The PDK used here is IHP SG13G2 with a modified .lib file: the timing, capacitance and power values were changed, while the .lef, .gds and wire RC files are unchanged. All results below are for the modified .lib, and differ from what the original PDK gives.

File: config.mk
export PLATFORM = ihp-sg13g2
export DESIGN_NAME = et_sng_flat
export DESIGN_NICKNAME = d
export VERILOG_FILES = /design/src/rtl/et_sng_if.sv /design/src/rtl/et_sng.sv /design/src/flat_wrapper.sv
export SDC_FILE = /design/constraint.sdc
export NUM_CORES = 1
export LEC_CHECK = 0
export BUFFER_PORTS_ARGS = -buffer_cell sg13g2_buf_2
export CORE_UTILIZATION = 60
export CTS_BUF_LIST = sg13g2_buf_8
export CTS_CLUSTER_SIZE = 6
export DETAILED_ROUTE_END_ITERATION = 7
export LIB_FILES = /design/modified/sg13g2_stdcell_typ_1p20V_25C.lib
export PLACE_DENSITY = 0.85
export SKIP_CTS_REPAIR_TIMING = 1
export SLEW_MARGIN = 20
export SYNTH_ARGS = -nofsm -noshare
export SYNTH_HDL_FRONTEND = slang
export SYNTH_SLANG_ARGS = --single-unit
File: constraint.sdc
create_clock -name clk -period 2.5 [get_ports clk]
set_input_delay 0.5 -clock clk [delete_from_list [all_inputs] [get_ports clk]]
set_output_delay 0.5 -clock clk [all_outputs]
set_load 0.02 [all_outputs]
File: src/rtl/et_sng_if.sv
// -----------------------------------------------------------------------------
// et_sng_if -- operand/stream/status bundle for the early-termination SNG.
//
// Signal summary (directions seen from the et_sng slave):
//   in_valid  in   operand Bx/z valid
//   in_ready  out  generator idle, operand will be taken
//   Bx        in   [WIDTH-1:0] binary operand
//   z         in   [WIDTH-1:0] prefix-OR mask from the trailing-zero stage
//   out_valid out  out_bit valid
//   out_ready in   consumer takes out_bit
//   out_bit   out  stochastic stream bit
//   out_last  out  final bit of the stream
//   done      out  one-cycle pulse after the last bit handshake
//   len       out  [WIDTH:0] stream length 2^m, valid with done
//   ones      out  [WIDTH:0] ones emitted, valid with done
//   err       out  sticky: a non-thermometer z was accepted
// -----------------------------------------------------------------------------
interface et_sng_if #(
  parameter int WIDTH = 8
) ();

  logic             in_valid;
  logic             in_ready;
  logic [WIDTH-1:0] Bx;
  logic [WIDTH-1:0] z;
  logic             out_valid;
  logic             out_ready;
  logic             out_bit;
  logic             out_last;
  logic             done;
  logic [WIDTH:0]   len;
  logic [WIDTH:0]   ones;
  logic             err;

  // Upstream stage + consumer side.
  modport master (
    output in_valid, Bx, z, out_ready,
    input  in_ready, out_valid, out_bit, out_last, done, len, ones, err
  );

  // Generator side.
  modport slave (
    input  in_valid, Bx, z, out_ready,
    output in_ready, out_valid, out_bit, out_last, done, len, ones, err
  );

endinterface

File: src/rtl/et_sng.sv
// -----------------------------------------------------------------------------
// et_sng -- early-termination stochastic number generator.
//
// Takes operand Bx and the prefix-OR mask z (m = popcount(z)) and emits a
// unipolar bitstream of probability Bx/2^WIDTH by comparing Bx against a
// bit-reversed counter. The stream stops after exactly 2^m bits, the shortest
// length that represents Bx exactly, then pulses done with len and ones.
//
// Ports:
//   clk  rising-edge clock
//   rst  synchronous reset, active-high
//   bus  et_sng_if.slave (operand handshake, stream handshake, status)
// -----------------------------------------------------------------------------
module et_sng #(
  parameter int WIDTH = 8
) (
  input  logic    clk,
  input  logic    rst,
  et_sng_if.slave bus
);

  localparam logic [1:0] S_IDLE   = 2'd0;
  localparam logic [1:0] S_STREAM = 2'd1;
  localparam logic [1:0] S_DONE   = 2'd2;

  logic [1:0]       r_state;
  logic [WIDTH-1:0] r_bx;
  logic [WIDTH-1:0] r_z;
  logic [WIDTH-1:0] r_cnt;
  logic [WIDTH:0]   r_ones;
  logic             r_err;

  logic [WIDTH-1:0] w_cnt_rev;
  logic [WIDTH-1:0] w_lenmask;
  logic [WIDTH-1:0] w_z_inv;
  logic [WIDTH-1:0] w_z_inv_inc;
  logic             w_z_legal;
  logic             w_bit;
  logic             w_last;
  logic             w_streaming;
  logic             w_done;
  logic [WIDTH:0]   w_len;

  // Bit reversal is pure wiring: the reversed counter sweeps thresholds in
  // van der Corput order, and the reversed thermometer mask becomes 2^m-1.
  for (genvar gi = 0; gi < WIDTH; gi++) begin : g_rev
    assign w_cnt_rev[gi] = r_cnt[WIDTH-1-gi];
    assign w_lenmask[gi] = r_z[WIDTH-1-gi];
  end

  // A legal z is ones from some bit up to the MSB (or all zeros), so ~z is
  // of the form 2^j-1; such a value has no bit in common with its successor.
  assign w_z_inv     = ~bus.z;
  assign w_z_inv_inc = w_z_inv + WIDTH'(1);
  assign w_z_legal   = ((w_z_inv & w_z_inv_inc) == '0);

  assign w_bit       = (r_bx > w_cnt_rev);
  assign w_last      = (r_cnt == w_lenmask);
  assign w_streaming = (r_state == S_STREAM);
  assign w_len       = {1'b0, w_lenmask} + (WIDTH+1)'(1);

  // NOTE: continuous assigns (and fully defaulted combinational logic) can
  // never infer a latch; every output below has a value on every path.
  // Outputs are gated by rst so a mid-stream reset silences them at once.
  assign w_done        = !rst && (r_state == S_DONE);
  assign bus.in_ready  = !rst && (r_state == S_IDLE);
  assign bus.out_valid = !rst && w_streaming;
  assign bus.out_bit   = bus.out_valid && w_bit;
  assign bus.out_last  = bus.out_valid && w_last;
  assign bus.done      = w_done;
  assign bus.len       = w_done ? w_len  : '0;
  assign bus.ones      = w_done ? r_ones : '0;
  assign bus.err       = !rst && r_err;

  // NOTE: state registers use non-blocking assignments so every register
  // samples pre-edge values regardless of statement order.
  always_ff @(posedge clk) begin
    if (rst) begin
      r_state <= S_IDLE;
      r_bx    <= '0;
      r_z     <= '0;
      r_cnt   <= '0;
      r_ones  <= '0;
      r_err   <= 1'b0;
    end else begin
      case (r_state)
        S_IDLE: begin
          if (bus.in_valid) begin
            r_bx    <= bus.Bx;
            // An illegal mask runs the full 2^WIDTH-bit stream.
            r_z     <= w_z_legal ? bus.z : '1;
            r_cnt   <= '0;
            r_ones  <= '0;
            r_state <= S_STREAM;
            if (!w_z_legal) r_err <= 1'b1;
          end
        end
        S_STREAM: begin
          if (bus.out_ready) begin
            r_ones <= r_ones + (WIDTH+1)'(w_bit);
            // cnt stops at lenmask, so it never wraps even for m = WIDTH.
            if (w_last) r_state <= S_DONE;
            else        r_cnt   <= r_cnt + WIDTH'(1);
          end
        end
        S_DONE:  r_state <= S_IDLE;
        default: r_state <= S_IDLE;
      endcase
    end
  end

endmodule

File: src/flat_wrapper.sv
// flat-port wrapper written by rule: the top's interface ports become plain ports
module et_sng_flat 
#(
  parameter int WIDTH = 8
)
  (clk, rst, bus_in_valid, bus_Bx, bus_z, bus_out_ready, bus_in_ready, bus_out_valid, bus_out_bit, bus_out_last, bus_done, bus_len, bus_ones, bus_err);
  et_sng_if #(.WIDTH(WIDTH)) bus_i ();
  input  logic clk;
  input  logic rst;
  input wire logic [$bits(bus_i.in_valid)-1:0] bus_in_valid;
  input wire logic [$bits(bus_i.Bx)-1:0] bus_Bx;
  input wire logic [$bits(bus_i.z)-1:0] bus_z;
  input wire logic [$bits(bus_i.out_ready)-1:0] bus_out_ready;
  output wire logic [$bits(bus_i.in_ready)-1:0] bus_in_ready;
  output wire logic [$bits(bus_i.out_valid)-1:0] bus_out_valid;
  output wire logic [$bits(bus_i.out_bit)-1:0] bus_out_bit;
  output wire logic [$bits(bus_i.out_last)-1:0] bus_out_last;
  output wire logic [$bits(bus_i.done)-1:0] bus_done;
  output wire logic [$bits(bus_i.len)-1:0] bus_len;
  output wire logic [$bits(bus_i.ones)-1:0] bus_ones;
  output wire logic [$bits(bus_i.err)-1:0] bus_err;
  assign bus_i.in_valid = bus_in_valid;
  assign bus_i.Bx = bus_Bx;
  assign bus_i.z = bus_z;
  assign bus_i.out_ready = bus_out_ready;
  assign bus_in_ready = bus_i.in_ready;
  assign bus_out_valid = bus_i.out_valid;
  assign bus_out_bit = bus_i.out_bit;
  assign bus_out_last = bus_i.out_last;
  assign bus_done = bus_i.done;
  assign bus_len = bus_i.len;
  assign bus_ones = bus_i.ones;
  assign bus_err = bus_i.err;
  et_sng #(.WIDTH(WIDTH)) u_core (.clk(clk), .rst(rst), .bus(bus_i));
endmodule
File: ihp-sg13g2_excerpts/config.mk
# Excerpt of ihp-sg13g2/config.mk
# The design's config.mk overrides what is set with ?=.
export DONT_USE_CELLS += \
sg13g2_lgcp_1 \
sg13g2_sighold \
sg13g2_slgcp_1 \
sg13g2_dfrbp_2
export IO_PLACER_V ?= Metal2
export IO_PLACER_H ?= Metal3
export CORE_MARGIN ?= 17.5
export PLACE_DENSITY ?= 0.65
export MIN_ROUTING_LAYER    ?= Metal2
export MAX_ROUTING_LAYER    ?= Metal5
File: ihp-sg13g2_excerpts/tech.lef
# Excerpt of ihp-sg13g2/lef/sg13g2_tech.lef
LAYER Metal1
  TYPE ROUTING ;
  DIRECTION HORIZONTAL ;
  PITCH 0.42 ;
  WIDTH 0.16 ;
END Metal1
LAYER Metal2
  TYPE ROUTING ;
  DIRECTION VERTICAL ;
  PITCH 0.48 ;
  WIDTH 0.20 ;
END Metal2
LAYER Metal3
  TYPE ROUTING ;
  DIRECTION HORIZONTAL ;
  PITCH 0.42 ;
  WIDTH 0.20 ;
END Metal3
LAYER Metal4
  TYPE ROUTING ;
  DIRECTION VERTICAL ;
  PITCH 0.48 ;
  WIDTH 0.20 ;
END Metal4
LAYER Metal5
  TYPE ROUTING ;
  DIRECTION HORIZONTAL ;
  PITCH 0.42 ;
  WIDTH 0.20 ;
END Metal5
# Excerpt of ihp-sg13g2/lef/sg13g2_stdcell.lef
SITE CoreSite
  CLASS CORE ;
  SIZE 0.48 BY 3.78 ;
END CoreSite
File: ihp-sg13g2_excerpts/setRC.tcl
# Excerpt of ihp-sg13g2/setRC.tcl
# kohm/um and pF/um, for estimates until the routed wires are extracted.
set_layer_rc -layer Metal2 -resistance 2.53519E-03 -capacitance 1.69121E-04
set_layer_rc -layer Metal3 -resistance 1.54329E-03 -capacitance 1.82832E-04
set_layer_rc -layer Metal4 -resistance 6.31424E-04 -capacitance 1.66454E-04
set_layer_rc -layer Metal5 -resistance 6.84051E-04 -capacitance 8.57431E-05
set_wire_rc -signal -resistance 2.07259E-03 -capacitance 1.73072E-04
set_wire_rc -clock -resistance 2.48603E-03 -capacitance 1.44812E-04
File: ihp-sg13g2_excerpts/modified/cells.lib
/* modified .lib: these are not the original PDK's values */
/* Excerpt of the modified library that the flow read. Cells: for some kinds of gate, the type with
   the most instances after synthesis of run 1. It also covers part of the worst setup path after
   layout of run 1. Some of that path's arcs have their delay table, with only the index points near
   the path's slews and loads. Of an arc's conditions, only those that set its delay on the path are
   kept. Further tables are examples, with their first few index points only. Other cells,
   attributes and tables are omitted. */
/* /design/modified/sg13g2_stdcell_typ_1p20V_25C.lib (modified) */
library (sg13g2_stdcell_typ_1p20V_25C) {
  delay_model : table_lookup;
  capacitive_load_unit (1,pf);
  leakage_power_unit : "1pW";
  time_unit : "1ns";
  voltage_unit : "1V";
  input_threshold_pct_fall : 50;
  input_threshold_pct_rise : 50;
  nom_voltage : 1.2;
  output_threshold_pct_fall : 50;
  output_threshold_pct_rise : 50;
  slew_lower_threshold_pct_fall : 20;
  slew_lower_threshold_pct_rise : 20;
  slew_upper_threshold_pct_fall : 80;
  slew_upper_threshold_pct_rise : 80;
  power_lut_template (POWER_7x7ds1) {
    variable_1 : input_transition_time;
    variable_2 : total_output_net_capacitance;
  }
  lu_table_template (TIMING_DELAY_7x7ds1) {
    variable_1 : input_net_transition;
    variable_2 : total_output_net_capacitance;
  }
  power_lut_template (passive_POWER_7x1ds1) {
    variable_1 : input_transition_time;
  }
  cell (sg13g2_a21oi_1) {
    area : 9.072;
    cell_leakage_power : 202.624;
    pin (Y) {
      direction : "output";
      function : "!((A1*A2)+B1)";
      max_capacitance : 0.3;
    }
    pin (A1) {
      direction : "input";
      capacitance : 0.00349615;
    }
    pin (A2) {
      direction : "input";
      capacitance : 0.00353741;
    }
    pin (B1) {
      direction : "input";
      capacitance : 0.00333882;
    }
  }
  cell (sg13g2_a221oi_1) {
    area : 14.5152;
    pin (Y) {
      direction : "output";
      function : "!((A1*A2)+(B1*B2)+C1)";
      max_capacitance : 0.3;
      timing () {
        related_pin : "B1";
        timing_sense : negative_unate;
        timing_type : combinational;
        when : "(A1 * !A2 * B2 * !C1)";
        cell_fall (TIMING_DELAY_7x7ds1) {
          index_1 ("0.0186, 0.0966, 0.174");
          index_2 ("0.001, 0.0234, 0.039");
          values ( \
            "0.069005, 0.21222, 0.309515", \
            "0.116625, 0.276129, 0.374093", \
            "0.146938, 0.332532, 0.435566" \
          );
        }
      }
    }
    pin (A1) {
      direction : "input";
      capacitance : 0.0034412;
    }
    pin (A2) {
      direction : "input";
      capacitance : 0.00348287;
    }
    pin (B1) {
      direction : "input";
      capacitance : 0.00339245;
    }
    pin (B2) {
      direction : "input";
      capacitance : 0.00350388;
    }
    pin (C1) {
      direction : "input";
      capacitance : 0.00331284;
    }
  }
  cell (sg13g2_and2_1) {
    area : 9.072;
    cell_leakage_power : 154.123;
    pin (X) {
      direction : "output";
      function : "(A*B)";
      max_capacitance : 0.3;
    }
    pin (A) {
      direction : "input";
      capacitance : 0.00266969;
    }
    pin (B) {
      direction : "input";
      capacitance : 0.00266293;
    }
  }
  cell (sg13g2_and3_1) {
    area : 12.7008;
    pin (X) {
      direction : "output";
      function : "(A*B*C)";
      max_capacitance : 0.3;
      timing () {
        related_pin : "B";
        timing_sense : positive_unate;
        timing_type : combinational;
        cell_rise (TIMING_DELAY_7x7ds1) {
          index_1 ("0.174, 0.3294");
          index_2 ("0.001, 0.0234, 0.039");
          values ( \
            "0.183067, 0.276491, 0.32958", \
            "0.223832, 0.32099, 0.37396" \
          );
        }
      }
    }
    pin (A) {
      direction : "input";
      capacitance : 0.00266251;
    }
    pin (B) {
      direction : "input";
      capacitance : 0.00264013;
    }
    pin (C) {
      direction : "input";
      capacitance : 0.0026486;
    }
  }
  cell (sg13g2_buf_1) {
    area : 7.2576;
    cell_leakage_power : 216.221;
    pin (X) {
      direction : "output";
      function : "A";
      max_capacitance : 0.3;
    }
    pin (A) {
      direction : "input";
      capacitance : 0.00298767;
    }
  }
  cell (sg13g2_buf_2) {
    area : 9.072;
    pin (X) {
      direction : "output";
      function : "A";
      max_capacitance : 0.6;
      timing () {
        related_pin : "A";
        timing_sense : positive_unate;
        timing_type : combinational;
        cell_rise (TIMING_DELAY_7x7ds1) {
          index_1 ("0.0186, 0.0966");
          index_2 ("0.001, 0.0468");
          values ( \
            "0.0695247, 0.15649", \
            "0.11595, 0.204257" \
          );
        }
      }
    }
    pin (A) {
      direction : "input";
      capacitance : 0.00345742;
    }
  }
  cell (sg13g2_dfrbpq_1) {
    area : 48.9888;
    cell_leakage_power : 566.673;
    pin (Q) {
      direction : "output";
      function : "IQ";
      max_capacitance : 0.3;
      timing () {
        related_pin : "CLK";
        timing_sense : non_unate;
        timing_type : rising_edge;
        cell_fall (TIMING_DELAY_7x7ds1) {
          index_1 ("0.0186, 0.0966");
          index_2 ("0.0234, 0.039, 0.0648");
          values ( \
            "0.24885, 0.29004, 0.358022", \
            "0.293755, 0.335108, 0.403054" \
          );
        }
      }
    }
    pin (CLK) {
      direction : "input";
      capacitance : 0.00351749;
      internal_power () {
        rise_power (passive_POWER_7x1ds1) {
          index_1 ("0.0186, 0.0966");
          values ( \
            "0.0142504, 0.013752" \
          );
        }
      }
    }
    pin (D) {
      direction : "input";
      capacitance : 0.00180292;
    }
    pin (RESET_B) {
      direction : "input";
      capacitance : 0.00646006;
    }
    ff (IQ,IQN) {
      clear : "RESET_B'";
      clocked_on : "CLK";
      next_state : "D";
    }
  }
  cell (sg13g2_inv_1) {
    area : 5.4432;
    cell_leakage_power : 105.215;
    pin (Y) {
      direction : "output";
      function : "!(A)";
      max_capacitance : 0.3;
      timing () {
        related_pin : "A";
        timing_sense : negative_unate;
        timing_type : combinational;
        cell_rise (TIMING_DELAY_7x7ds1) {
          index_1 ("0.0186, 0.0966, 0.174");
          index_2 ("0.001, 0.0234");
          values ( \
            "0.0191252, 0.0789541", \
            "0.0370451, 0.118462", \
            "0.0459971, 0.149758" \
          );
        }
      }
    }
    pin (A) {
      direction : "input";
      capacitance : 0.00252336;
    }
  }
  cell (sg13g2_mux2_1) {
    area : 18.144;
    cell_leakage_power : 253.729;
    pin (X) {
      direction : "output";
      function : "(!S*A0)+(S*A1)";
      max_capacitance : 0.3;
      timing () {
        related_pin : "A0";
        timing_sense : positive_unate;
        timing_type : combinational;
        cell_rise (TIMING_DELAY_7x7ds1) {
          index_1 ("0.0186, 0.0966, 0.174");
          index_2 ("0.001, 0.0234");
          values ( \
            "0.068431, 0.1296", \
            "0.0991918, 0.160649", \
            "0.120124, 0.182355" \
          );
        }
      }
    }
    pin (A0) {
      direction : "input";
      capacitance : 0.00347569;
    }
    pin (A1) {
      direction : "input";
      capacitance : 0.00360576;
    }
    pin (S) {
      direction : "input";
      capacitance : 0.00631289;
    }
  }
  cell (sg13g2_nand2_1) {
    area : 7.2576;
    cell_leakage_power : 155.992;
    pin (Y) {
      direction : "output";
      function : "!(A*B)";
      max_capacitance : 0.3;
      timing () {
        related_pin : "A";
        timing_sense : negative_unate;
        timing_type : combinational;
        cell_rise (TIMING_DELAY_7x7ds1) {
          index_1 ("0.0186, 0.0966");
          index_2 ("0.001, 0.0234, 0.039");
          values ( \
            "0.0249898, 0.0955463, 0.143106", \
            "0.0480762, 0.142464, 0.19172" \
          );
        }
      }
      internal_power () {
        related_pin : "B";
        rise_power (POWER_7x7ds1) {
          index_1 ("0.0186, 0.0966, 0.174");
          index_2 ("0.001, 0.0234, 0.039");
          values ( \
            "0.00138107, 0.00148553, 0.00146805", \
            "0.00127306, 0.00138915, 0.00139283", \
            "0.00135543, 0.00134549, 0.00137176" \
          );
        }
      }
    }
    pin (A) {
      direction : "input";
      capacitance : 0.00282821;
    }
    pin (B) {
      direction : "input";
      capacitance : 0.00291856;
    }
  }
  cell (sg13g2_nor2_1) {
    area : 7.2576;
    cell_leakage_power : 112.776;
    pin (Y) {
      direction : "output";
      function : "!(A+B)";
      max_capacitance : 0.3;
      internal_power () {
        related_pin : "B";
        rise_power (POWER_7x7ds1) {
          index_1 ("0.0186, 0.0966, 0.174");
          index_2 ("0.001, 0.0234");
          values ( \
            "0.0021685, 0.0025741", \
            "0.00208752, 0.0023282", \
            "0.00223711, 0.00230673" \
          );
        }
      }
    }
    pin (A) {
      direction : "input";
      capacitance : 0.00285824;
    }
    pin (B) {
      direction : "input";
      capacitance : 0.00274392;
    }
  }
  cell (sg13g2_nor4_2) {
    area : 21.7728;
    pin (Y) {
      direction : "output";
      function : "!(A+B+C+D)";
      max_capacitance : 0.6;
      timing () {
        related_pin : "C";
        timing_sense : negative_unate;
        timing_type : combinational;
        cell_rise (TIMING_DELAY_7x7ds1) {
          index_1 ("0.0186, 0.0966, 0.174");
          index_2 ("0.001, 0.0468, 0.078");
          values ( \
            "0.0741066, 0.29687, 0.446268", \
            "0.0932837, 0.318029, 0.467879", \
            "0.106175, 0.337703, 0.487746" \
          );
        }
      }
    }
    pin (A) {
      direction : "input";
      capacitance : 0.00541335;
    }
    pin (B) {
      direction : "input";
      capacitance : 0.00537413;
    }
    pin (C) {
      direction : "input";
      capacitance : 0.00533174;
    }
    pin (D) {
      direction : "input";
      capacitance : 0.00520193;
    }
  }
  cell (sg13g2_o21ai_1) {
    area : 9.072;
    cell_leakage_power : 140.57;
    pin (Y) {
      direction : "output";
      function : "!((A1+A2)*B1)";
      max_capacitance : 0.3;
      timing () {
        related_pin : "A2";
        timing_sense : negative_unate;
        timing_type : combinational;
        cell_rise (TIMING_DELAY_7x7ds1) {
          index_1 ("0.0966, 0.174");
          index_2 ("0.001, 0.0234, 0.039");
          values ( \
            "0.114267, 0.32759, 0.467631", \
            "0.141105, 0.372834, 0.513444" \
          );
        }
      }
    }
    pin (A1) {
      direction : "input";
      capacitance : 0.00370871;
    }
    pin (A2) {
      direction : "input";
      capacitance : 0.00367466;
    }
    pin (B1) {
      direction : "input";
      capacitance : 0.00353059;
    }
  }
  cell (sg13g2_or4_1) {
    area : 14.5152;
    cell_leakage_power : 173.753;
    pin (X) {
      direction : "output";
      function : "(A+B+C+D)";
      max_capacitance : 0.3;
      timing () {
        related_pin : "A";
        timing_sense : positive_unate;
        timing_type : combinational;
        cell_rise (TIMING_DELAY_7x7ds1) {
          index_1 ("0.0186, 0.0966");
          index_2 ("0.001, 0.0234, 0.039");
          values ( \
            "0.058093, 0.117984, 0.155983", \
            "0.0951418, 0.154901, 0.192913" \
          );
        }
      }
    }
    pin (A) {
      direction : "input";
      capacitance : 0.00243258;
    }
    pin (B) {
      direction : "input";
      capacitance : 0.00234732;
    }
    pin (C) {
      direction : "input";
      capacitance : 0.00231653;
    }
    pin (D) {
      direction : "input";
      capacitance : 0.00223935;
    }
  }
  cell (sg13g2_tiehi) {
    area : 7.2576;
    cell_leakage_power : 117.874;
    pin (L_HI) {
      direction : "output";
      function : "1";
    }
  }
  cell (sg13g2_xnor2_1) {
    area : 14.5152;
    cell_leakage_power : 387.586;
    pin (Y) {
      direction : "output";
      function : "!(A^B)";
      max_capacitance : 0.3;
    }
    pin (A) {
      direction : "input";
      capacitance : 0.00725211;
    }
    pin (B) {
      direction : "input";
      capacitance : 0.00656392;
    }
  }
  cell (sg13g2_xor2_1) {
    area : 14.5152;
    pin (X) {
      direction : "output";
      function : "(A^B)";
      max_capacitance : 0.3;
      timing () {
        related_pin : "A";
        timing_sense : positive_unate;
        timing_type : combinational;
        when : "!B";
        cell_fall (TIMING_DELAY_7x7ds1) {
          index_1 ("0.0186, 0.0966, 0.174, 0.3294");
          index_2 ("0.001, 0.0234");
          values ( \
            "0.126226, 0.214834", \
            "0.167878, 0.257946", \
            "0.195873, 0.288436", \
            "0.23543, 0.333197" \
          );
        }
      }
    }
    pin (A) {
      direction : "input";
      capacitance : 0.0074114;
    }
    pin (B) {
      direction : "input";
      capacitance : 0.00662494;
    }
  }
}
# results with the modified .lib
# Word-level counts from Yosys, hierarchy flattened
# Index checks and enable logic that the tools add are counted.
word_totals:
  elab_cells: 50
  out_inout_bits: 24
  in_bits: 20
  regBits: 36
op_classes:
  add_sub_neg: 4
  n_reduce_logical: 15
  eq_ne: 7
  n_bitwise: 3
  order_cmp: 1
  muxes: 14
ops:
  columns: ["cell", "count"]
  rows:
  - ["$mux W9", 4]
  - ["$mux W8", 4]
  - ["$pmux W9 S2", 1]
  - ["$add A8 B1 Y8 const B", 2]
  - ["$pmux W8 S2", 1]
  - ["$add A8 B1 Y9 const B", 1]
  - ["$add A9 B1 Y9", 1]
  - ["$reduce_and A3 Y1", 3]
  - ["$and A8 B8 Y8", 1]
  - ["$eq A8 B8 Y1", 1]
  - ["$gt A8 B8 Y1", 1]
  - ["$logic_not A8 Y1", 1]
  - ["$not A8 Y8", 1]
  - ["$logic_and A1 B1 Y1", 6]
  - ["$mux W2", 3]
  - ["$ne A2 B2 Y1 const B", 3]
  - ["$pmux W2 S2", 1]
  - ["$reduce_and A4 Y1", 1]
  - ["$eq A2 B1 Y1 const B", 1]
  - ["$eq A2 B2 Y1 const B", 1]
  - ["$logic_not A2 Y1", 1]
  - ["$ne A2 B1 Y1 const B", 1]
  - ["$reduce_and A2 Y1", 1]
  - ["$reduce_bool A2 Y1", 1]
  - ["other kinds (2)", 2]

# Longest topological paths before layout
# Gate-level depths: netlist of run 1.
depth:
  depth_word: 6
  mapped_depth: 7
  depth_no_buf: 6

# Least setup slack after synthesis of run 1
# Ideal clock, no wire load.
synth_path:
  path_type: "reg2out"
  from: "register u_core.r_cnt[4]"
  to: "output bus_out_bit"
  t_arrival_ns: 1.456
  n_path_buf: 1
  path_stages_with_launch: 7
  required_time_ns: 2.000
  setup_slack_ns: 0.544
  path_cell_list: "dfrbpq_1 > xor2_1 > nor4_2 > a221oi_1 > o21ai_1 > buf_2 > and3_1"
synth_via:
  elab_chain_len: 2
synth_lines:
  columns: ["element", "line_no", "text"]
  rows:
  - ["from (decl)", "et_sng.sv:29", "logic [WIDTH-1:0] r_cnt;"]
  - ["from (signal assigned)", "et_sng.sv:103", "else r_cnt <= r_cnt + WIDTH'(1);"]
  - ["$gt A8 B8 Y1", "et_sng.sv:57", "assign w_bit = (r_bx > w_cnt_rev);"]
  - ["$logic_and A1 B1 Y1", "et_sng.sv:68", "assign bus.out_bit = bus.out_valid && w_bit;"]
  - ["to (decl)", "flat_wrapper.sv:16", "output wire logic [$bits(bus_i.out_bit)-1:0] bus_out_bit;"]
# No other way between the ends.

# Worst setup path in the final report of run 1
# Same ends and word-level chain as after synthesis.

# Cells and area after synthesis of run 1, for the excerpt's cell types
synth_cells_by_type:
  columns: ["cell_type", "count", "total_area_um2"]
  rows:
  - ["dfrbpq_1", 36, 1763.6]
  - ["nand2_1", 36, 261.3]
  - ["nor2_1", 36, 261.3]
  - ["and2_1", 22, 199.6]
  - ["a21oi_1", 21, 190.5]
  - ["inv_1", 21, 114.3]
  - ["xnor2_1", 16, 232.2]
  - ["o21ai_1", 11, 99.8]
  - ["buf_1", 8, 58.1]
  - ["a221oi_1", 7, 101.6]
  - ["mux2_1", 5, 90.7]
  - ["or4_1", 5, 72.6]
  - ["and3_1", 5, 63.5]
  - ["xor2_1", 4, 58.1]
  - ["buf_2", 2, 18.1]
  - ["nor4_2", 1, 21.8]
  - ["tiehi", 1, 7.3]
  - ["other types (14)", 64, 658.5]
  - ["all cells", 301, 4272.8]

# Slew, load and delay along the final worst setup path of run 1
# Extracted parasitics: loads include the wires, and delays are computed at the effective capacitance, not at the whole load.
layout_launch:
  path_type: "reg2out"
  launch_clock_arrival_ns: 0.2377
layout_arcs:
  columns: ["cell_type", "arc", "edge_in_out", "input_wire_delay_ns", "input_transition_ns", "fanout", "load_pF", "arc_delay_ns", "t_out_ns"]
  rows:
  - ["dfrbpq_1", "CLK to Q", "rise to fall", 0.0000, 0.0403, 6, 0.0347, 0.2909, 0.5286]
  - ["xor2_1", "A to X", "fall to fall", 0.0003, 0.1327, 1, 0.0063, 0.2026, 0.7315]
  - ["nor4_2", "C to Y", "fall to rise", 0.0000, 0.1038, 2, 0.0088, 0.1331, 0.8647]
  - ["a221oi_1", "B1 to Y", "rise to fall", 0.0001, 0.1120, 1, 0.0054, 0.1547, 1.0195]
  - ["o21ai_1", "A2 to Y", "fall to rise", 0.0000, 0.1371, 2, 0.0129, 0.2464, 1.2660]
  - ["and3_1", "B to X", "rise to rise", 0.0002, 0.2174, 1, 0.0084, 0.2258, 1.4920]
  - ["buf_2", "A to X", "rise to rise", 0.0002, 0.0654, 1, 0.0221, 0.1377, 1.6299]
layout_capture:
  t_arrival_ns: 1.6302
  required_time_ns: 2.0000
  setup_slack_ns: 0.3698

# results with the modified .lib
==> results by group, run 1 <==
Worst setup path
  – Worst Reg-to-Reg Cells: 8
  – RR Endpoint: u_core.r_cnt[3]
  – Crit path launch type: register
  – Arrival time at the worst endpoint: 1.63 ns
  – Crit path from: u_core.r_cnt[4]
  – Critical Path RT: 2.00 ns
  – Crit-path max FO: 6
  – Worst r2r src: u_core.r_cnt[5]
  – End of the critical path: bus_out_bit
  – Worst reg2reg setup slack: 0.45 ns
  – Critical Path End Type: output port
  – CP Class: reg -> out

Floorplanning
  – # rows: 21
  – Die height: 119 um
  – DIE AREA: about 14,000 um^2
  – Tapcell count: 0
  – DIE WIDTH: 119 um
  – Io pins: 44
  – Std-Cell Core Area: 6670 um^2
  – Initial core utilization: between 60% and 70%

Synthesis
  – Seq/Total Area, Yosys: 41.3%
  – Synth area leaders: dfrbpq_1, nand2_1, nor2_1, xnor2_1, and2_1
  – Post-synthesis average cell area: between 10 and 15 um^2
  – Post-synth top area cell: dfrbpq_1
  – Post-Syn Area: 4270 um^2
  – Post-Synthesis Cells: 301
  – Top cell type's share of synthesized area: between 40 and 50%
  – Distinct cell type count after synthesis: 31
  – Synth warn: 1
  – FF+latch count, synth: 36

Clocking
  – Worst-path clk slew: 0.04 ns
  – Worst skew pair latency: 0.24 ns
  – Clock sink count: 36
  – Num CTS Buffers: 9
  – Htree depth: 3
  – Root Buffer: buf_8
  – Clock Path Buffers: 2
  – CTS tree: done

Timing
  – Crit share post-route: between 80% and 90%
  – Final max-slew violation count: 0
  – Unrepaired setup endpoints after global routing: false
  – Tmin final: about 2.1 ns
  – Max Clk Rate: roughly 470 MHz
  – Max-fanout violation count: 0
  – Final hold violation count: 0
  – Skew final: 0.00572 ns
  – # setup viols final: 0
  – Tightest Pin Transition: between 0.3 and 0.4 ns
  – Setup TNS: 0 ns
  – Relative slew slack: 85.1%

Route
  – Number of DRC markers in iteration 0: 166
  – Routed vias/inst: 5.78
  – WL Metal2: 4650 um
  – Post-route DRC violation count: 0
  – Avg WL per Cell: 22.2 um
  – Detailed-route via count: 2,299
  – DR WL Metal3: approximately 3800 um
  – WL Metal4: 418 um
  – Antenna viol nets, final: 0
  – Pre-Repair DR Iteration Count: 4
  – Drt total wl: 8830 um

Pwr
  – Pwr per Cell Area: 342 nW/um^2
  – Leak: 207 nW
  – Peak VDD IR: roughly 3.5 mV

GRT
  – First-pass GRT wire length: 14,200 um
  – Vias in the first global route: about 2.3k
  – Pin count of the biggest net entering global routing: 9
  – Antenna violations before repair: 0
  – Total GRT Usage: 8.80%
  – GR Overflow Total: 0

Place
  – I/O Buffers: 43
  – DP HPWL: 6870 um
  – Placer Congestion: 0.563
  – Placed cell area: 4960 um^2

Cells and area
  – Share of layout cells above drive strength 1: 13.8%
  – Commonest non-fill, non-tap cell in the layout: buf_2
  – Antenna diode count: 0
  – Commonest cells after routing, fill and taps aside: buf_2, nor2_1, nand2_1, dfrbpq_1, tiehi
  – Area growth syn-to-layout: 21.5%
  – Final Cell Area: 5190 um^2
  – Final nets: 416

Status
  – Status: complete, no violations

Run
  – Max-cap viol count: 0

Min path
  – Hold Path Class: reg -> reg
==> stage by stage <==
| stage | cells | setup WS [ns] | total power, mW | util, % | hold WS, ns |
|---|---|---|---|---|---|
| floorplan | 336 | 0.544 | 1.18 | - | 0.325 |
| global placement | 385 | 0.581 | 1.23 | 74.3 | 0.359 |
| detailed placement | 385 | 0.534 | 1.24 | 74.3 | 0.377 |
| CTS | 398 | 0.368 | 1.78 | 77.9 | 0.389 |
| global route | 398 | 0.230 | 1.82 | 77.9 | 0.417 |
| finish | 398 | 0.370 | 1.78 | 77.9 | 0.389 |
==> synthesized netlist by cell type (all sizes together) <==
master	number
nor2b	6
nand3	14
or2	2
tiehi	1
nor4	2
or3	1
xor2	4
and4	2
nand4	7
nand3b	3
xnor2	16
a21oi	21
nor3	7
nand2b	8
buf	10
a221oi	7
nor2	36
inv	21
mux2	5
a22oi	3
o21ai	11
dfrbpq	36
a21o	8
and3	5
nand2	37
or4	5
and2	23
==> final cells by class <==
| cell class | count | area (um^2) |
|---|---|---|
| multi-input combinational | 233 | 2310 |
| sequential | 36 | 1760 |
| fill | 317 | 1480 |
| timing repair buffer | 59 | 506 |
| tie | 36 | 261 |
| clock buffer | 9 | 212 |
| inverter | 21 | 114 |
| clock inverter | 4 | 21.8 |
==> worst min path at each step <==
| stage | startpoint | slack [ns] | end | depth (start not counted) |
|---|---|---|---|---|
| 3_3_place_gp | u_core.r_state[1] | 0.36 | u_core.r_state[0] | 1 |
| 6_report | u_core.r_state[1] | 0.39 | u_core.r_state[0] | 1 |
| 4_1_cts | u_core.r_state[1] | 0.39 | u_core.r_state[0] | 1 |
| 3_5_place_dp | u_core.r_state[1] | 0.38 | u_core.r_state[0] | 1 |
| 2_1_floorplan | u_core.r_state[1] | 0.32 | u_core.r_state[0] | 1 |
| 5_1_grt | u_core.r_state[1] | 0.42 | u_core.r_state[0] | 1 |
==> state kept, by name, indices dropped and copies added, names as in the netlist <==
name	flops
u_core.r_bx	8
u_core.r_state	2
u_core.r_z	8
u_core.r_err	1
u_core.r_ones	9
u_core.r_cnt	8
==> metal layers <==
| metal | vias to the layer above | GRT usage (%) | part of all wire (%) |
|---|---|---|---|
| Metal5 | - | 0 | 0 |
| Metal4 | 0 | 0.166 | 4.7 |
| Metal2 | 1026 | 22.6 | 53 |
| Metal3 | 70 | 13.5 | 43 |
| Metal1 | 1203 | - | - |
==> report_power, final <==
part	internal, mW	switching [mW]
logic	0.0622	0.0990
registers	1.05	0.0202
clock network	0.351	0.195
total	1.46	0.314
==> cell families (layout without fill, tap and decap cells) <==
logic type             count (synthesis)  after routing  share of synthesized area, %
AO/OA/AOI/OAI                         50             50                          12.3
XOR/XNOR                              20             20                          6.79
buffers and inverters                 31             93                          4.46
flip-flops                            36             36                          41.3
multiplexers                           5              5                          2.12
other                                  1             36                         0.170
AND/OR/NAND/NOR                      158            158                          32.9
==> critical path, cell delays in order (launching register included) <==
cell and delay [ns]:
dfrbpq_1 0.29, xor2_1 0.20, nor4_2 0.13, a221oi_1 0.15, o21ai_1 0.25, and3_1 0.23
buf_2 0.14
(Power assumes the default switching activity.)
==> run 2, diff against run 1 <==
--- a/config.mk
+++ b/config.mk
@@ -5,13 +5,17 @@
 export SDC_FILE = /design/constraint.sdc
 export NUM_CORES = 1
 export LEC_CHECK = 0
+export ABC_CLOCK_PERIOD_IN_PS = 2500
 export BUFFER_PORTS_ARGS = -buffer_cell sg13g2_buf_2
-export CORE_UTILIZATION = 60
+export CELL_PAD_IN_SITES_DETAIL_PLACEMENT = 1
+export CELL_PAD_IN_SITES_GLOBAL_PLACEMENT = 2
+export CORE_UTILIZATION = 40
 export CTS_BUF_LIST = sg13g2_buf_8
 export CTS_CLUSTER_SIZE = 6
 export DETAILED_ROUTE_END_ITERATION = 7
+export GPL_TIMING_DRIVEN = 0
 export LIB_FILES = /design/modified/sg13g2_stdcell_typ_1p20V_25C.lib
-export PLACE_DENSITY = 0.85
+export PLACE_DENSITY_LB_ADDON = 0.1
 export SKIP_CTS_REPAIR_TIMING = 1
 export SLEW_MARGIN = 20
 export SYNTH_ARGS = -nofsm -noshare
# results with the modified .lib
==> results by group, run 2 (synthesis results as in run 1) <==
Status
  – Status: complete, no violations

Pwr
  – Leak: 532 nW (+160%)
  – Peak VDD IR: 3.38 mV (-4.3%)
  – Total power: 1.81 mW (+1.7%)
  – Net Sw Power: 0.325 mW (+3.4%)
  – Seq pwr share: 59.2% (-1.0 points)
  – Combinational share of power: 10.4% (+1.3 points)
  – Clock share of power: 30.4% (-0.4 points)
  – Pwr per Cell Area: 339 nW/um^2 (-1.0%)
  – Switching share of power: 18.0% (+0.29 points)
  – Int Power: 1.48 mW (+1.4%)

Floorplanning
  – Initial core utilization: 42.3% (-22 points)
  – Std-Cell Core Area: 10,100 um^2 (+51%)
  – Io pins: 44 (unchanged)
  – # rows: 26 (+24%)
  – DIE AREA: 19,100 um^2 (+34%)
  – Tapcell count: 0 (unchanged)
  – DIE WIDTH: 138 um (+16%)
  – Die height: 138 um (+16%)

Worst setup path
  – Crit path top cell by count: buf_2
  – Crit-path leading delay family: buffers and inverters
  – Worst reg2reg setup slack: 0.41 ns (-0.04 ns)
  – Cell-by-cell trace of the critical path: nand2b_1, o21ai_1, a221oi_1, o21ai_1, buf_2, buf_2, buf_8, and3_1, buf_2
  – CP max stage delay: 0.35 ns (+0.06 ns)
  – CP Class: reg -> out
  – Critical Path End Type: output port
  – CP bufs+invs: 4 (+3)
  – Crit path launch type: register
  – Crit-path max FO: 8 (+2)
  – Critical Path RT: 2.00 ns (about the same)
  – Slowest-stage cell, CP: dfrbpq_1
  – Arrival time at the worst endpoint: 1.82 ns (+0.19 ns)

Place
  – Placer Congestion: 0.528 (-6.2%)
  – DP HPWL: 7980 um (+16%)
  – I/O Buffers: 43 (unchanged)

Timing
  – Final hold violation count: 0 (unchanged)
  – Tightest Pin Transition: 0.387 ns (+0.0134 ns)
  – Relative slew slack: 84.6% (-0.54 points)
  – Max Clk Rate: 431 MHz (-8.1%)
  – Final max-slew violation count: 0 (unchanged)
  – # setup viols final: 0 (unchanged)
  – Crit share post-route: 92.7% (+7.5 points)
  – Tmin final: 2.32 ns (+0.188 ns)
  – Skew final: 0.00492 ns (-0.000802 ns)
  – Max-fanout violation count: 0 (unchanged)
  – Setup TNS: 0 ns (unchanged)
  – Unrepaired setup endpoints after global routing: false

Route
  – Pre-Repair DR Iteration Count: 4 (unchanged)
  – Antenna viol nets, final: 0 (unchanged)
  – Avg WL per Cell: 24.6 um (+11%)
  – Routed vias/inst: 5.68 (-1.7%)
  – Drt total wl: 10,100 um (+14%)
  – Number of DRC markers in iteration 0: 155 (-6.6%)
  – Detailed-route via count: 2,329 (+1.3%)
  – Post-route DRC violation count: 0 (unchanged)

Cells and area
  – Share of layout cells above drive strength 1: 16.3% (+2.5 points)
  – Final nets: 428 (+2.9%)
  – Antenna diode count: 0 (unchanged)
  – Commonest non-fill, non-tap cell in the layout: buf_2
  – Max reg flops: 9 (unchanged)
  – Area growth syn-to-layout: 24.8%
  – Commonest cells after routing, fill and taps aside: buf_2, nor2_1, nand2_1, tiehi, dfrbpq_1
  – Top reg by flops: u_core.r_ones

GRT
  – Pin count of the biggest net entering global routing: 9 (unchanged)
  – GR Overflow Total: 0 (unchanged)
  – First-pass GRT wire length: 16,000 um (+13%)
  – Antenna violations before repair: 0 (unchanged)
  – Total GRT Usage: 7.51% (-1.3 points)
  – Vias in the first global route: 2,441 (+6.7%)

Clocking
  – Worst-path clk slew: 0.04 ns (about the same)
  – Htree depth: 3 (unchanged)
  – Worst skew pair latency: 0.24 ns (about the same)
  – Clock sink count: 36 (unchanged)
  – Clock Path Buffers: 2 (unchanged)
  – Root Buffer: buf_8
  – CTS tree: done
  – Num CTS Buffers: 9 (unchanged)

Min path
  – Hold Path Class: reg -> reg

Run
  – Max-cap viol count: 0 (unchanged)
## run 2: metrics by stage
stage / area [um^2] / cells / hold slack, ns / worst slack [ns] / util [%]
2_1_floorplan: 4530 / 336 / 0.325 / 0.544 / -
3_3_place_gp: 4920 / 379 / 0.364 / 0.0807 / 48.7
3_5_place_dp: 5000 / 391 / 0.369 / -0.207 / 49.6
4_1_cts: 5240 / 404 / 0.385 / -0.491 / 51.9
5_1_grt: 5330 / 410 / 0.415 / 0.0151 / 52.8
6_report: 5330 / 410 / 0.381 / 0.182 / 52.8
## run 2: path summary, 6_finish.rpt
path | end | depth (start not counted) | from
max | bus_out_bit | 9 | u_core.r_cnt[2]
min reg2reg | u_core.r_state[0] | 1 | u_core.r_state[1]
max reg2reg | u_core.r_cnt[4] | 9 | u_core.r_cnt[4]
min | u_core.r_state[0] | 1 | u_core.r_state[1]
## run 2: final cells by class
cell class	count	area, um^2
clock buffer	9	212
buffer	10	76.2
multi-input combinational	233	2320
timing repair buffer	61	555
inverter	21	114
clock inverter	4	21.8
fill	744	4760
sequential	36	1770
tie	36	261
## run 2: power groups by stage
stage / Sequential [mW] / Combinational (mW) / Clock [mW]
after detailed placement: 1.08 / 0.171 / 0
after global placement: 1.08 / 0.158 / 0
after global routing: 1.07 / 0.211 / 0.585
after floorplan: 1.07 / 0.110 / 0
after CTS: 1.07 / 0.172 / 0.557
final: 1.07 / 0.188 / 0.548
## run 2: layer usage
metal / up-vias / global-route usage (%) / wire length [um]
Metal5: - / 0 / 23
Metal4: 4 / 0 / 191
Metal3: 39 / 11.3 / 4410
Metal2: 1054 / 19.8 / 5470
Metal1: 1232 / - / -
==> run 3, diff against run 2 <==
--- a/config.mk
+++ b/config.mk
@@ -5,11 +5,13 @@
 export SDC_FILE = /design/constraint.sdc
 export NUM_CORES = 1
 export LEC_CHECK = 0
+export ABC_AREA = 1
 export ABC_CLOCK_PERIOD_IN_PS = 2500
 export BUFFER_PORTS_ARGS = -buffer_cell sg13g2_buf_2
+export CAP_MARGIN = 20
 export CELL_PAD_IN_SITES_DETAIL_PLACEMENT = 1
 export CELL_PAD_IN_SITES_GLOBAL_PLACEMENT = 2
-export CORE_UTILIZATION = 40
+export CORE_UTILIZATION = 38
 export CTS_BUF_LIST = sg13g2_buf_8
 export CTS_CLUSTER_SIZE = 6
 export DETAILED_ROUTE_END_ITERATION = 7
# results with the modified .lib
==> results by group, run 3 <==
Route
  – Detailed-route via count: 2,317 (-0.52%)
  – Pre-Repair DR Iteration Count: 5 (+1)
  – Routed vias/inst: 5.20 (-8.5%)
  – Antenna viol nets, final: 0 (unchanged)
  – Avg WL per Cell: 22.3 um (-9.6%)
  – Post-route DRC violation count: 0 (unchanged)
  – Number of DRC markers in iteration 0: 106 (-32%)
  – Drt total wl: 9930 um (-1.7%)

Place
  – DP HPWL: 8100 um (+1.5%)
  – Placer Congestion: 0.487 (-7.8%)
  – I/O Buffers: 43 (unchanged)
  – Post-Place Cells: 433 (+11%)
  – Worst slack, placed: 0.0636 ns (+0.271 ns)

Min path
  – Min-Delay Path Depth: 2 (+1)
  – Hold Path Class: reg -> reg

Cells and area
  – Max reg flops: 9 (unchanged)
  – Share of layout cells above drive strength 1: 20.2% (+3.8 points)
  – Top reg by flops: u_core.r_ones
  – Non-filler cells, final: 446 (+8.8%)
  – Final nets: 464 (+8.4%)
  – Commonest non-fill, non-tap cell in the layout: nor2_1
  – Fill count: 841 (+13%)
  – Antenna diode count: 0 (unchanged)
  – Area growth syn-to-layout: 21.9%
  – Commonest cells after routing, fill and taps aside: nor2_1, inv_1, buf_2

Floorplanning
  – Io pins: 44 (unchanged)
  – # rows: 27 (+3.8%)
  – Die height: 142 um (+2.4%)
  – Initial core utilization: 39.9% (-2.4 points)
  – DIE WIDTH: 142 um (+2.4%)
  – DIE AREA: 20,100 um^2 (+4.8%)
  – Tapcell count: 0 (unchanged)
  – Std-Cell Core Area: 10,800 um^2 (+7.2%)

Clocking
  – Num CTS Buffers: 9 (unchanged)
  – Worst skew pair latency: 0.25 ns (about the same)
  – Clock sink count: 36 (unchanged)
  – Htree depth: 3 (unchanged)
  – Clock Path Buffers: 2 (unchanged)
  – Root Buffer: buf_8
  – CTS tree: done
  – Worst-path clk slew: 0.04 ns (about the same)

Synthesis
  – Post-Syn Area: 4320 um^2 (+1.1%)
  – Commonest cells post-synth: nor2_1, inv_1, nor3_1, dfrbpq_1, a21oi_1
  – Most frequent cell after synthesis: nor2_1
  – Post-synthesis average cell area: 12.5 um^2 (-12%)
  – FF+latch count, synth: 36 (unchanged)
  – Synth area leaders: dfrbpq_1, nor2_1, nor3_1, inv_1, a21oi_1
  – Simple logic cell fraction of the synthesized area: 39.6% (+6.8 points)
  – Mux cell area share after synthesis: 0% (-2.1 points)
  – Main synth FF type: dfrbpq_1
  – Post-Synthesis Cells: 346 (+15%)
  – Post-synth top area cell: dfrbpq_1
  – Largest family of logic cells by synthesized area: simple AND/OR/NAND/NOR gates
  – Synth warn: 1 (unchanged)
  – Top cell type's share of synthesized area: 40.8% (-0.45 points)
  – Distinct cell type count after synthesis: 27 (-13%)
  – Post-synthesis compound-gate area fraction: 7.10% (-5.2 points)
  – XOR/XNOR share of the synthesized area: 2.69% (-4.1 points)
  – Seq/Total Area, Yosys: 40.8% (-0.45 points)

Timing
  – Setup TNS: 0 ns (unchanged)
  – Max Clk Rate: 440 MHz (+1.9%)
  – Final max-slew violation count: 0 (unchanged)
  – Final hold violation count: 0 (unchanged)
  – # setup viols final: 0 (unchanged)
  – Max-fanout violation count: 0 (unchanged)
  – Skew final: 0.00621 ns (+0.00129 ns)
  – Unrepaired setup endpoints after global routing: false
  – PnR worst setup slack: 0.225 ns (+0.0430 ns)
  – Tightest Pin Transition: 0.307 ns (-0.0793 ns)
  – Crit share post-route: 91.0% (-1.7 points)
  – Relative slew slack: 87.7% (+3.2 points)
  – Tmin final: 2.27 ns (-0.0430 ns)

Worst setup path
  – Arrival time at the worst endpoint: 1.77 ns (-0.05 ns)
  – Critical Path End Type: output port
  – CP Class: in -> out
  – Worst Reg-to-Reg Cells: 8 (-1)
  – Crit path launch type: primary input
  – Critical Path RT: 2.00 ns (about the same)
  – Crit-path max FO: 8 (unchanged)

Pwr
  – Pwr per Cell Area: 350 nW/um^2 (+3.3%)
  – Peak VDD IR: 6.08 mV (+80%)
  – Leak: 620 nW (+17%)

Run
  – Max-cap viol count: 0 (unchanged)

GRT
  – First-pass GRT wire length: 15,600 um (-2.7%)
  – Antenna violations before repair: 0 (unchanged)
  – Vias in the first global route: 2,426 (-0.61%)
  – GR Overflow Total: 0 (unchanged)
  – Total GRT Usage: 7.10% (-0.41 points)
  – Pin count of the biggest net entering global routing: 9 (unchanged)

Status
  – Status: complete, no violations
## run 3: changes by cell type after synthesis, moves of 7 or more
cell | before | now
xnor2_1 | 16 | 8
inv_2 | 0 | 8
and2_1 | 22 | 0
nand2_1 | 36 | 12
inv_1 | 21 | 51
nor2b_1 | 6 | 18
a221oi_1 | 7 | 0
nor3_1 | 7 | 41
nor2_2 | 0 | 16
nor2_1 | 36 | 95
a21o_1 | 8 | 0
nand3_1 | 14 | 3
## run 3: worst paths after layout
| path | slack [ns] | startpoint | endpoint |
|---|---|---|---|
| min reg2reg | 0.33 | u_core.r_bx[0] | u_core.r_bx[0] |
| min | 0.33 | u_core.r_bx[0] | u_core.r_bx[0] |
| max reg2reg | 1.02 | u_core.r_state[1] | u_core.r_z[0] |
| max | 0.23 | rst | bus_ones[5] |
## run 3: final cells by class
type                       count  area [um^2]  area share (%)
sequential                    36         1760            33.5
inverter                      60          347            6.58
clock buffer                   9          212            4.03
clock inverter                 4         21.8           0.413
tie                           36          261            4.96
multi-input combinational    242         2140            40.5
buffer                         7         67.1            1.27
timing repair buffer          52          459            8.72
## run 3: critical path, cell delays in order
cell and delay (ns):
buf_2 0.10, buf_1 0.21, nor3_1 0.16, inv_1 0.09, buf_2 0.16, buf_1 0.15, buf_2 0.19, nor2_1 0.07
buf_2 0.14
## run 3: cell families after synthesis
| group | count (synthesis) |
|---|---|
| AO/OA/AOI/OAI | 33 |
| AND/OR/NAND/NOR | 201 |
| buffers and inverters | 67 |
| flip-flops | 36 |
| other | 1 |
| XOR/XNOR | 8 |
## run 3: layer usage
layer / global-route usage (%) / vias to the layer above / wire, um / part of all wire, %
Metal1: - / 1271 / - / -
Metal2: 18.1 / 1020 / 5340 / 54
Metal3: 11.1 / 22 / 4490 / 45
Metal4: 0 / 4 / 93 / 0.94
Metal5: 0 / - / 8 / 0.081
## run 3: power by group
group / internal [mW] / total, mW / switching, mW
Combinational: 0.0808 / 0.204 / 0.123
Clock: 0.351 / 0.558 / 0.206
Sequential: 1.06 / 1.08 / 0.0218
## run 3: stage by stage
step	instance area [um^2]	hold slack, ns	total power [mW]	util [%]
4_1_cts	5260	0.339	1.85	48.6
5_1_grt	5270	0.353	1.91	48.7
2_1_floorplan	4570	0.304	1.22	-
3_5_place_dp	5030	0.326	1.30	46.5
6_report	5270	0.333	1.84	48.7
3_3_place_gp	4960	0.314	1.28	45.9
